### src/rtl/axi_lite_pkg.sv
// rtl/axi_lite_pkg.sv - response codes and FSM encodings for the AXI4-Lite slave bridge
package axi_lite_pkg;

  localparam logic [1:0] RESP_OKAY   = 2'b00;
  localparam logic [1:0] RESP_SLVERR = 2'b10;

  localparam logic [1:0] W_IDLE = 2'd0;
  localparam logic [1:0] W_MEM  = 2'd1;
  localparam logic [1:0] W_RESP = 2'd2;

  localparam logic [0:0] R_IDLE = 1'b0;
  localparam logic [0:0] R_MEM  = 1'b1;

  function automatic logic [1:0] resp_of(input logic err);
    return err ? RESP_SLVERR : RESP_OKAY;
  endfunction

endpackage

### src/rtl/axil_resp_fifo.sv
// rtl/axil_resp_fifo.sv - synchronous read-response FIFO, power-of-two depth
module axil_resp_fifo #(
  parameter int WIDTH = 66,
  parameter int DEPTH = 2,
  localparam int PTR_W = $clog2(DEPTH),
  localparam int CNT_W = $clog2(DEPTH) + 1
) (
  input  logic             i_clk,
  input  logic             i_resetn,
  input  logic             i_push,
  input  logic [WIDTH-1:0] i_din,
  input  logic             i_pop,
  output logic [WIDTH-1:0] o_dout,
  output logic             o_full,
  output logic             o_empty,
  output logic [CNT_W-1:0] o_count
);

  localparam logic [CNT_W-1:0] DEPTH_C = CNT_W'(DEPTH);

  logic [WIDTH-1:0] r_mem [DEPTH];
  logic [PTR_W-1:0] r_wr_ptr;
  logic [PTR_W-1:0] r_rd_ptr;
  logic [CNT_W-1:0] r_count;
  logic             w_do_push;
  logic             w_do_pop;

  assign o_full    = (r_count == DEPTH_C);
  assign o_empty   = (r_count == '0);
  assign o_count   = r_count;
  assign o_dout    = r_mem[r_rd_ptr];
  assign w_do_push = i_push && !o_full;
  assign w_do_pop  = i_pop && !o_empty;

  // Pointers wrap naturally because DEPTH is a power of two.
  always_ff @(posedge i_clk) begin
    if (!i_resetn) begin
      r_wr_ptr <= '0;
      r_rd_ptr <= '0;
      r_count  <= '0;
      for (int i = 0; i < DEPTH; i++) begin
        r_mem[i] <= '0;
      end
    end else begin
      if (w_do_push) begin
        r_mem[r_wr_ptr] <= i_din;
        r_wr_ptr        <= r_wr_ptr + PTR_W'(1);
      end
      if (w_do_pop) begin
        r_rd_ptr <= r_rd_ptr + PTR_W'(1);
      end
      case ({w_do_push, w_do_pop})
        2'b10:   r_count <= r_count + CNT_W'(1);
        2'b01:   r_count <= r_count - CNT_W'(1);
        default: r_count <= r_count;
      endcase
    end
  end

endmodule

### src/rtl/axi_lite_slave_bridge.sv
// rtl/axi_lite_slave_bridge.sv - AXI4-Lite slave to req/ack memory bridge with buffered read responses
module axi_lite_slave_bridge
  import axi_lite_pkg::*;
#(
  parameter int ADDR_W   = 64,
  parameter int DATA_W   = 64,
  parameter int STRB_W   = DATA_W / 8,
  parameter int RD_DEPTH = 2
) (
  input  logic              ACLK,
  input  logic              ARESETn,
  input  logic              AWVALID,
  output logic              AWREADY,
  input  logic [ADDR_W-1:0] AWADDR,
  input  logic [2:0]        AWPROT,
  input  logic              WVALID,
  output logic              WREADY,
  input  logic [DATA_W-1:0] WDATA,
  input  logic [STRB_W-1:0] WSTRB,
  output logic              BVALID,
  input  logic              BREADY,
  output logic [1:0]        BRESP,
  input  logic              ARVALID,
  output logic              ARREADY,
  input  logic [ADDR_W-1:0] ARADDR,
  input  logic [2:0]        ARPROT,
  output logic              RVALID,
  input  logic              RREADY,
  output logic [DATA_W-1:0] RDATA,
  output logic [1:0]        RRESP,
  output logic              mem_wr_req,
  output logic [ADDR_W-1:0] mem_wr_addr,
  output logic [DATA_W-1:0] mem_wr_data,
  output logic [STRB_W-1:0] mem_wr_strb,
  input  logic              mem_wr_ack,
  input  logic              mem_wr_err,
  output logic              mem_rd_req,
  output logic [ADDR_W-1:0] mem_rd_addr,
  input  logic              mem_rd_ack,
  input  logic              mem_rd_err,
  input  logic [DATA_W-1:0] mem_rd_data
);

  localparam int CNT_W = $clog2(RD_DEPTH) + 1;
  localparam logic [CNT_W-1:0] FIFO_DEPTH_C = CNT_W'(RD_DEPTH);

  logic [1:0]          r_wstate;
  logic                r_aw_held;
  logic                r_w_held;
  logic [ADDR_W-1:0]   r_wr_addr;
  logic [DATA_W-1:0]   r_wr_data;
  logic [STRB_W-1:0]   r_wr_strb;
  logic [1:0]          r_bresp;

  logic [0:0]          r_rstate;
  logic [ADDR_W-1:0]   r_rd_addr;

  logic                w_aw_hs;
  logic                w_w_hs;
  logic                w_ar_hs;
  logic                w_push;
  logic                w_pop;
  logic [DATA_W+1:0]   w_fifo_din;
  logic [DATA_W+1:0]   w_fifo_dout;
  logic                w_fifo_full;
  logic                w_fifo_empty;
  logic [CNT_W-1:0]    w_fifo_count;
  logic                w_unused;

  // READYs are masked by reset so they read 0 while ARESETn is held low.
  assign AWREADY = ARESETn && !r_aw_held && (r_wstate == W_IDLE);
  assign WREADY  = ARESETn && !r_w_held && (r_wstate == W_IDLE);
  assign ARREADY = ARESETn && (r_rstate == R_IDLE) && (w_fifo_count < FIFO_DEPTH_C);

  assign w_aw_hs = AWVALID && AWREADY;
  assign w_w_hs  = WVALID && WREADY;
  assign w_ar_hs = ARVALID && ARREADY;

  assign mem_wr_req  = (r_wstate == W_MEM);
  assign mem_wr_addr = r_wr_addr;
  assign mem_wr_data = r_wr_data;
  assign mem_wr_strb = r_wr_strb;
  assign BVALID      = (r_wstate == W_RESP);
  assign BRESP       = r_bresp;

  // A handshake in the current cycle counts as held so mem_wr_req follows the last of AW/W by one cycle.
  always_ff @(posedge ACLK) begin
    if (!ARESETn) begin
      r_wstate  <= W_IDLE;
      r_aw_held <= 1'b0;
      r_w_held  <= 1'b0;
      r_wr_addr <= '0;
      r_wr_data <= '0;
      r_wr_strb <= '0;
      r_bresp   <= RESP_OKAY;
    end else begin
      if (w_aw_hs) begin
        r_aw_held <= 1'b1;
        r_wr_addr <= AWADDR;
      end
      if (w_w_hs) begin
        r_w_held  <= 1'b1;
        r_wr_data <= WDATA;
        r_wr_strb <= WSTRB;
      end
      case (r_wstate)
        W_IDLE: begin
          if ((r_aw_held || w_aw_hs) && (r_w_held || w_w_hs)) begin
            r_wstate <= W_MEM;
          end
        end
        W_MEM: begin
          if (mem_wr_ack) begin
            r_wstate  <= W_RESP;
            r_bresp   <= resp_of(mem_wr_err);
            r_aw_held <= 1'b0;
            r_w_held  <= 1'b0;
          end
        end
        W_RESP: begin
          if (BREADY) begin
            r_wstate <= W_IDLE;
          end
        end
        default: r_wstate <= W_IDLE;
      endcase
    end
  end

  assign mem_rd_req  = (r_rstate == R_MEM);
  assign mem_rd_addr = r_rd_addr;
  assign w_push      = (r_rstate == R_MEM) && mem_rd_ack;
  assign w_pop       = RVALID && RREADY;
  assign w_fifo_din  = {resp_of(mem_rd_err), mem_rd_data};

  always_ff @(posedge ACLK) begin
    if (!ARESETn) begin
      r_rstate  <= R_IDLE;
      r_rd_addr <= '0;
    end else if (r_rstate == R_IDLE) begin
      if (w_ar_hs) begin
        r_rd_addr <= ARADDR;
        r_rstate  <= R_MEM;
      end
    end else if (mem_rd_ack) begin
      r_rstate <= R_IDLE;
    end
  end

  axil_resp_fifo #(
    .WIDTH (DATA_W + 2),
    .DEPTH (RD_DEPTH)
  ) u_resp_fifo (
    .i_clk    (ACLK),
    .i_resetn (ARESETn),
    .i_push   (w_push),
    .i_din    (w_fifo_din),
    .i_pop    (w_pop),
    .o_dout   (w_fifo_dout),
    .o_full   (w_fifo_full),
    .o_empty  (w_fifo_empty),
    .o_count  (w_fifo_count)
  );

  assign RVALID = !w_fifo_empty;
  assign RDATA  = w_fifo_dout[DATA_W-1:0];
  assign RRESP  = w_fifo_dout[DATA_W+1:DATA_W];

  assign w_unused = ^{AWPROT, ARPROT, w_fifo_full};

endmodule

### config.mk
export PLATFORM = asap7
export DESIGN_NAME = axi_lite_slave_bridge
export DESIGN_NICKNAME = d
export VERILOG_FILES = /design/src/rtl/axi_lite_pkg.sv /design/src/rtl/axil_resp_fifo.sv /design/src/rtl/axi_lite_slave_bridge.sv
export SDC_FILE = /design/constraint.sdc
export NUM_CORES = 1
export LEC_CHECK = 0
export ABC_CLOCK_PERIOD_IN_PS = 360
export BUFFER_PORTS_ARGS = -buffer_cell BUFx2_ASAP7_75t_R
export CELL_PAD_IN_SITES_DETAIL_PLACEMENT = 0
export CELL_PAD_IN_SITES_GLOBAL_PLACEMENT = 2
export CORE_MARGIN = 1
export CORE_UTILIZATION = 33
export CORNER = BC
export DETAILED_ROUTE_END_ITERATION = 7
export PLACE_DENSITY = 0.93
export REMOVE_ABC_BUFFERS = 1
export SYNTH_ARGS = -nofsm -noshare
export SYNTH_HDL_FRONTEND = slang
export SYNTH_SLANG_ARGS = --single-unit
### constraint.sdc
# times in ps, capacitances in fF
create_clock -name ACLK -period 360 [get_ports ACLK]
set_input_delay 72 -clock ACLK [delete_from_list [all_inputs] [get_ports ACLK]]
set_output_delay 72 -clock ACLK [all_outputs]
set_load 5 [all_outputs]
==> results of run 1 <==
final cells by class:
class,instances,area [µm²]
Fill cell,2973,359.1
Timing Repair Buffer,577,43.13
Clock inverter,8,1.035
Inverter,343,15.06
Clock buffer,26,6.984
Sequential cell,341,99.46
Multi-Input combinational cell,771,74.85
Tie cell,2,0.08748
Tap cell,182,5.307
power by group:
group	switching (mW)	internal [mW]
Combinational	0.396	0.288
Sequential	0.0346	1.55
Clock	0.537	0.561
Total	0.967	2.40
how the worst min path moves through the flow:
stage / slack (ps) / to
CTS: 8 / u_resp_fifo.r_mem[0][47]$_SDFFCE_PN0P_
finish: 12 / u_resp_fifo.r_mem[0][49]$_SDFFCE_PN0P_
detailed placement: 49 / u_resp_fifo.r_mem[0][18]$_SDFFCE_PN0P_
floorplan: 48 / u_resp_fifo.r_mem[0][0]$_SDFFCE_PN0P_
global route: 8 / mem_rd_addr[62]$_SDFFE_PN0P_
global placement: 48 / u_resp_fifo.r_mem[0][5]$_SDFFCE_PN0P_
layer usage:
| layer | up-vias | GRT usage | routed length, µm |
|---|---|---|---|
| M7 | - | 0 | 0 |
| M6 | 0 | 0 | 0 |
| M5 | 2 | 0.04771 | 546 |
| M4 | 407 | 0.05446 | 797 |
| M3 | 1075 | 0.1568 | 2278 |
| M2 | 8091 | 0.1815 | 1885 |
| M1 | 6196 | - | - |
synthesized netlist by cell type, types with 2 or more instances:
master    instances  area share
AND3x1          146       0.064
BUFx4f           11      0.0064
DFFHQNx1        341        0.50
BUFx2            98       0.036
AO32x1           63       0.037
OR3x1             3      0.0013
NAND2x1          68       0.030
NAND2x2           2      0.0015
BUFx3            21      0.0092
OA211x2         132       0.077
OA21x2           68       0.035
AO21x1          269        0.12
AO32x2            4      0.0026
INVx1           342       0.075
BUFx6f            7      0.0051
AND4x1            2      0.0010
AND2x2            7      0.0031
sequential cells by signal, indices dropped and copies added (netlist names), 2 cells and up, named ones only:
register and cells:
mem_wr_strb 8, mem_rd_addr 64, u_resp_fifo.r_mem 130, mem_wr_addr 64, mem_wr_data 64, u_resp_fifo.o_count 2, r_wstate 2
cells by family (layout without fill, tap and decap cells):
logic type / count (synthesis) / count (layout) / share of synthesized area
AO/OA/AOI/OAI: 540 / 540 / 0.2711
buffers and inverters: 480 / 954 / 0.1313
flip-flops: 341 / 341 / 0.4955
AND/OR/NAND/NOR: 230 / 230 / 0.1011
other: 1 / 2 / 0.0002180
XOR/XNOR: 1 / 1 / 0.0007992
worst max-delay path, stage by stage, from the launching register on:
cell	delay, ps
DFFHQNx3	86
BUFx3	45
NAND2x1	14
OA21x2	17
BUFx2	20
cells in the final DEF, fill, tap and decap left out, types with 7 or more instances in the layout:
cell	Yosys	routed
OA211x2	132	132
AND3x1	146	146
INVx1	342	342
DFFHQNx1	341	340
AO32x1	63	63
AO21x1	269	269
BUFx3	21	20
BUFx16f	0	16
OA21x2	68	68
NAND2x1	68	68
AND2x2	7	7
BUFx6f	7	10
BUFx2	98	549
==> results.yml, run 1 <==
outcome:
  status: "completed"
clock_tree:
  cts.clk_slew.worst_paths_ps: 16
  ctsResizeCount: 0
  h-tree-depth: 1
  numCtsBuffers: 19
  clock_latency_ps: 67
  clock_sinks: 341
  cts_setup_buffers: 0
  clock_path_buffers: 3
  root_buffer: "BUFx8"
  cts_tree: "built"
  cts_hold_buf: 0
power:
  power_density_nw_per_um2: 13700
  ir_drop_mv: 3.969
  power_leakage_nw: 159.4
  power_mw: 3.369
logic_synthesis:
  netlist_instances: 1593
  ys_types: 26
  synthFlopType: "DFFHQNx1"
  syn_avg_cell_area_um2: 0.1260
  ys_async_sr_fraction: 0
  syn_area_um2: 200.7
  yosysSeqAreaShare: 0.4955
  yosysWarnings: 1
  ys_ff_latch: 341
sta:
  drv_slew: 0
  finalCritPeriodShare: 0.9226
  fin_crit_ps: 332.1
  worst_pin_slew_ps: 222.0
  rsz0062_at_grt: "no"
  setup_viol: 0
  timing.final.ws_setup_ps: 27.87
  slew_headroom: 0.3063
  fin_skew_ps: 5.129
  clock.fmax_mhz: 3011
  fin_hold_ws_ps: 12.07
  finalSetupTns_ps: 0
  hold_viol_final: 0
critical_path:
  cp_data_required_time_ps: 288
  r2r_start: "r_wstate[0]$_SDFFE_PN0P_"
  reg2reg_depth: 4
  crit_type: "flip-flop to primary output"
  endpoint: "RDATA[24]"
  critical_path_arrival_ps: 260
  critPathMaxFanout: 35
  startpoint_type: "flip-flop"
  r2r_slack_ps: 132
  reg2reg_to: "mem_wr_strb[7]$_SDFFE_PN0P_"
  endpoint_kind: "primary output"
route:
  vias: 15770
  vias_per_cell: 7.009
  wl_per_cell_um: 2.448
  drc: 0
  first_pass_iters: 4
  drt.antenna.violating_nets: 0
  drt_iter0_markers: 422
  wirelength_mm: 5.508
grt:
  grt_max_degree: 120
  grt_first_pass_wirelength_mm: 8.093
  grt_usage: 0.08841
  overflow: 0
  first_global_vias: 15070
floorplan:
  initial_utilization: 0.3317
  core_um2: 605.0
  die_w_um: 26.66
  ios: 556
  die-area_um2: 710.8
  fp.dieH_um: 26.66
  row_count: 91
layout:
  finalNonFillerCells: 2250
  area_delta_synth_final_pct: 22.54
  final_cell_area_um2: 245.9
  antennaDiodeCount: 0
  drive_above_1_share: 0.4018
  nets: 2336
  fin_util: 0.4065
worst_hold_path:
  hold_path_depth: 2
  min_from: "mem_rd_data[49]"
  hold_path.class: "input port to flip-flop"
place:
  hpwl_mm: 3.924
  dp_cells: 2216
  gp_congestion: 0.5722
  portBuffers: 547
  post_dp_cell_area_um2: 237.9
  dp_slack_ps: 67.66
job:
  cap_viol_max_count: 0
Note: power is estimated with default switching activity, not from simulation.
==> run 2: changes to the inputs <==
--- a/config.mk
+++ b/config.mk
@@ -5,15 +5,15 @@
 export SDC_FILE = /design/constraint.sdc
 export NUM_CORES = 1
 export LEC_CHECK = 0
-export ABC_CLOCK_PERIOD_IN_PS = 360
+export ABC_CLOCK_PERIOD_IN_PS = 365
 export BUFFER_PORTS_ARGS = -buffer_cell BUFx2_ASAP7_75t_R
 export CELL_PAD_IN_SITES_DETAIL_PLACEMENT = 0
 export CELL_PAD_IN_SITES_GLOBAL_PLACEMENT = 2
 export CORE_MARGIN = 1
-export CORE_UTILIZATION = 33
+export CORE_UTILIZATION = 31
 export CORNER = BC
 export DETAILED_ROUTE_END_ITERATION = 7
-export PLACE_DENSITY = 0.93
+export PLACE_DENSITY = 0.88
 export REMOVE_ABC_BUFFERS = 1
 export SYNTH_ARGS = -nofsm -noshare
 export SYNTH_HDL_FRONTEND = slang
==> constraint.sdc (replaced) <==
# times in ps, capacitances in fF
create_clock -name ACLK -period 365 [get_ports ACLK]
set_input_delay 73 -clock ACLK [delete_from_list [all_inputs] [get_ports ACLK]]
set_output_delay 73 -clock ACLK [all_outputs]
set_load 5 [all_outputs]
==> run 2 against run 1 <==
Net effect:
- sequential power hardly changed
- clock-buffer cell count is 7 higher
- critical path type unchanged
- critical endpoint is now RDATA[44]
- largest power group unchanged
- final area is 1.0% higher
- register-to-register slack worse by 20 ps
- global-route usage is 0.30 points lower
- worst setup slack worse by 3.5 ps
- largest cell class unchanged
- total power is 2.3% higher
- routed wire length is 1.4% higher
- final cell count is 2.1% higher
==> results.yml, run 2 (synthesis gave the netlist of run 1 again) <==
outcome:
  status: "completed"
power:
  p_comb_frac: 0.196
  power_density_nw_per_um2: 13870
  pwr-share-seq: 0.454
  power_leakage_nw: 160.8
  internal_power_mw: 2.502
  p_sw_mw: 0.9441
  swShare: 0.2739
  ir_drop_mv: 4.981
  p_clk_frac: 0.350
place:
  hpwl_mm: 3.974
  gp_congestion: 0.5782
  dp_slack_ps: 83.90
  portBuffers: 547
  post_dp_cell_area_um2: 239.0
floorplan:
  fp.dieH_um: 27.44
  initial_utilization: 0.3149
  die_w_um: 27.44
  ios: 556
  core_um2: 637.3
  row_count: 93
  die-area_um2: 753.1
job:
  cap_viol_max_count: 0
layout:
  largest_reg_flops: 130
  nets: 2331
  area_delta_synth_final_pct: 23.82
  drive_above_1_share: 0.4016
  top_register: "u_resp_fifo.r_mem"
  layout_common_cells: "BUFx2, INVx1, DFFHQNx1, AO21x1, AND3x1"
  antennaDiodeCount: 0
  final_cell_area_um2: 248.5
  final_common_cell: "BUFx2"
sta:
  slew_headroom: 0.2464
  hold_viol_final: 0
  fin_hold_ws_ps: 13.53
  fin_skew_ps: 10.48
  clock.fmax_mhz: 2936
  finalSetupTns_ps: 0
  setup_viol: 0
  rsz0062_at_grt: "no"
  fin_crit_ps: 340.6
  worst_pin_slew_ps: 241.1
  timing.final.ws_setup_ps: 24.38
  drv_slew: 0
  finalCritPeriodShare: 0.9332
clock_tree:
  clock_latency_ps: 72
  root_buffer: "BUFx8"
  ctsResizeCount: 0
  clock_path_buffers: 3
  clock_sinks: 341
  cts_hold_buf: 0
  cts.clk_slew.worst_paths_ps: 14
  cts_tree: "built"
  h-tree-depth: 1
  cts_setup_buffers: 0
  numCtsBuffers: 20
critical_path:
  critPathMaxFanout: 42
  startpoint_type: "flip-flop"
  critical_path_arrival_ps: 268
  crit_type: "flip-flop to primary output"
  r2r_start: "u_resp_fifo.o_count[0]$_SDFFE_PN0P_"
  cp_data_required_time_ps: 292
  endpoint_kind: "primary output"
worst_hold_path:
  hold_path.class: "input port to flip-flop"
  min_from: "mem_rd_data[25]"
route:
  wirelength_mm: 5.584
  wl_per_cell_um: 2.431
  vias_per_cell: 6.832
  vias: 15690
  drc: 0
  first_pass_iters: 4
  drt_iter0_markers: 396
  drt.antenna.violating_nets: 0
grt:
  m3_usage: 0.1513
  overflow: 0
  grt_util_m4: 0.05797
  grt_usage: 0.08537
  grt_first_pass_wirelength_mm: 8.321
  grt_max_degree: 164
  grtUsagem2: 0.1736
  grt-busiest-layer: "M2"
  first_global_vias: 14820
==> run 2: metal layers <==
layer	vias up	wire length, µm
M7	-	0
M6	0	0
M5	10	488
M4	368	823
M3	1059	2326
M2	8069	1945
M1	6187	-
==> run 2: area by class of cell <==
cell class / count / area [µm²]
Tap cell: 233 / 6.794
Fill cell: 3137 / 388.8
Inverter: 343 / 15.06
Tie cell: 2 / 0.08748
Clock buffer: 33 / 8.835
Clock inverter: 3 / 0.2916
Sequential cell: 341 / 99.46
Timing Repair Buffer: 571 / 43.01
Multi-Input combinational cell: 771 / 74.93
==> run 2: path summary, 6_finish.rpt <==
kind / to / slack, ps / cells after the start
setup / recovery: RDATA[44] / 24 / 4
hold reg to reg: u_resp_fifo.r_mem[0][36]$_SDFFCE_PN0P_ / 49 / 2
hold / removal: u_resp_fifo.r_mem[0][25]$_SDFFCE_PN0P_ / 14 / 2
setup reg to reg: u_resp_fifo.r_mem[0][24]$_SDFFCE_PN0P_ / 112 / 5
==> run 2: worst max-delay path: stages (launching register included) <==
cell      delay, ps
DFFHQNx3         80
BUFx6f           34
NAND2x1          19
OA21x2           18
BUFx2            20
==> run 2: power groups by stage <==
stage / Combinational [mW] / Clock, mW / Sequential [mW]
finish: 0.675 / 1.21 / 1.56
global route: 0.704 / 1.27 / 1.57
CTS: 0.679 / 1.23 / 1.57
detailed placement: 0.677 / 0 / 1.61
global placement: 0.675 / 0 / 1.61
floorplan: 0.430 / 0 / 1.62
==> run 2: metrics by stage <==
step | std cells | total power, mW | utilization
after CTS | 2296 | 3.472 | 0.3894
after floorplan | 1457 | 2.046 | -
after global placement | 2260 | 2.286 | 0.3751
final | 2297 | 3.447 | 0.3899
after global routing | 2297 | 3.537 | 0.3899
after detailed placement | 2260 | 2.288 | 0.3751
==> run 3: changes to the inputs <==
--- a/config.mk
+++ b/config.mk
@@ -7,9 +7,8 @@
 export LEC_CHECK = 0
 export ABC_CLOCK_PERIOD_IN_PS = 365
 export BUFFER_PORTS_ARGS = -buffer_cell BUFx2_ASAP7_75t_R
-export CELL_PAD_IN_SITES_DETAIL_PLACEMENT = 0
+export CELL_PAD_IN_SITES_DETAIL_PLACEMENT = 1
 export CELL_PAD_IN_SITES_GLOBAL_PLACEMENT = 2
-export CORE_MARGIN = 1
 export CORE_UTILIZATION = 31
 export CORNER = BC
 export DETAILED_ROUTE_END_ITERATION = 7
==> run 3 against run 2 <==
Net effect:
- global-route usage rose by 0.31 points
- total power fell by 1.9%
- clock power fell by 6%
- largest power group unchanged
- via count rose by 1.7%
- final cell count barely moved
- fmax rose by 1.4%
- critical path depth did not move
- largest cell class unchanged
==> results.yml, run 3 (synthesis gave the netlist of run 1 again) <==
worst_hold_path:
  hold_path_depth: 2
  hold_path.class: "input port to flip-flop"
sta:
  drv_slew: 0
  rsz0062_at_grt: "no"
  fin_crit_ps: 335.8
  fin_skew_ps: 11.42
  worst_pin_slew_ps: 252.8
  hold_viol_final: 0
  finalCritPeriodShare: 0.9201
  clock.fmax_mhz: 2978
  finalSetupTns_ps: 0
  setup_viol: 0
  slew_headroom: 0.2099
critical_path:
  reg2reg_depth: 5
  endpoint_kind: "primary output"
  crit_type: "flip-flop to primary output"
  critPathMaxFanout: 42
  startpoint_type: "flip-flop"
  cp_data_required_time_ps: 292
  critical_path_arrival_ps: 263
route:
  first_pass_iters: 4
  wirelength_mm: 5.817
  drc: 0
  drt.antenna.violating_nets: 0
  vias: 15960
  drt_iter0_markers: 428
  wl_per_cell_um: 2.534
  vias_per_cell: 6.950
layout:
  finalNonFillerCells: 2296
  seqCellArea_um2: 99.46
  final_common_cell: "BUFx2"
  nets: 2331
  multiInputGateArea_um2: 74.93
  antennaDiodeCount: 0
  largest_reg_flops: 130
  layout_common_cells: "BUFx2, INVx1, DFFHQNx1, AO21x1, AND3x1"
  area_delta_synth_final_pct: 23.55
  drive_above_1_share: 0.4014
  top_register: "u_resp_fifo.r_mem"
  fill_cells: 4004
floorplan:
  ios: 556
  die_w_um: 27.44
  die-area_um2: 753.1
  core_um2: 637.3
  row_count: 93
  initial_utilization: 0.3149
  fp.dieH_um: 27.44
place:
  portBuffers: 547
  gp_congestion: 0.5782
  hpwl_mm: 4.214
  dp_cells: 2260
grt:
  overflow: 0
  grt_usage: 0.08851
  grt_max_degree: 164
  first_global_vias: 15700
  grt_first_pass_wirelength_mm: 8.658
clock_tree:
  cts_hold_buf: 0
  clock_latency_ps: 73
  root_buffer: "BUFx8"
  h-tree-depth: 1
  cts_setup_buffers: 0
  ctsResizeCount: 0
  clock_sinks: 341
  numCtsBuffers: 20
  clock_path_buffers: 3
  cts_tree: "built"
  cts.clk_slew.worst_paths_ps: 14
outcome:
  status: "completed"
power:
  power_density_nw_per_um2: 13630
  ir_drop_mv: 4.880
  power_leakage_nw: 160.0
job:
  cap_viol_max_count: 0
run 3: cell types whose count changed in the layout (fill, tap and decap cells not counted):
cell,before,now
CKINVDCx6p67,0,1
INVx8,1,0
BUFx2,550,549
BUFx24,3,0
BUFx12,3,5
INVx5,1,2
INVx3,2,0
BUFx4f,2,4
run 3: critical path, stage by stage (launching register included):
cell	delay (ps)
DFFHQNx3	81
BUFx6f	35
NAND2x1	18
OA21x2	18
BUFx2	20
run 3: report_power, final:
group	switching, mW	internal (mW)
combinational	0.393	0.286
clock	0.513	0.623
sequential	0.0332	1.53
run 3: path summary, 6_finish.rpt:
kind                                                              from                                endpoint  slack, ps
worst min register to register  u_resp_fifo.r_mem[0][10]$_SDFFCE_PN0P_  u_resp_fifo.r_mem[0][10]$_SDFFCE_PN0P_         49
worst min-delay path                                         ARADDR[0]             mem_rd_addr[0]$_SDFFE_PN0P_         13
worst max register to register                r_wstate[0]$_SDFFE_PN0P_            mem_wr_addr[46]$_SDFFE_PN0P_        101
worst max-delay path                                         flip-flop                               RDATA[41]         29
run 3: final cells by class:
class | count | share of cell area
clock buffers | 33 | 0.03287
well taps | 233 | 0.02740
flip-flops and latches | 341 | 0.4012
tie cells | 2 | 0.0003528
multi-input cells | 771 | 0.3022
clock inverters | 2 | 0.001823
inverters | 343 | 0.06074
repair buffers | 571 | 0.1735
run 3: layer usage:
layer | GRT usage | up-vias | routed length, µm
M1 | - | 6186 | -
M4 | 0.05488 | 356 | 766
M5 | 0.04274 | 8 | 494
M2 | 0.1782 | 8443 | 2059
M3 | 0.1630 | 964 | 2495
M6 | 0 | 0 | 1
M7 | 0 | - | 0
run 3: stage by stage:
step | cell area [µm²] | worst slack [ps] | total power, mW | util | hold slack, ps
detailed placement | 239.0 | 81.38 | 2.292 | 0.3751 | 48.68
floorplan | 189.4 | -103.3 | 2.046 | - | 47.75
global placement | 239.0 | 86.86 | 2.286 | 0.3751 | 48.29
finish | 247.9 | 29.18 | 3.380 | 0.3891 | 12.60
global route | 247.9 | 17.14 | 3.467 | 0.3891 | 7.735
CTS | 247.6 | 37.25 | 3.404 | 0.3886 | 6.838
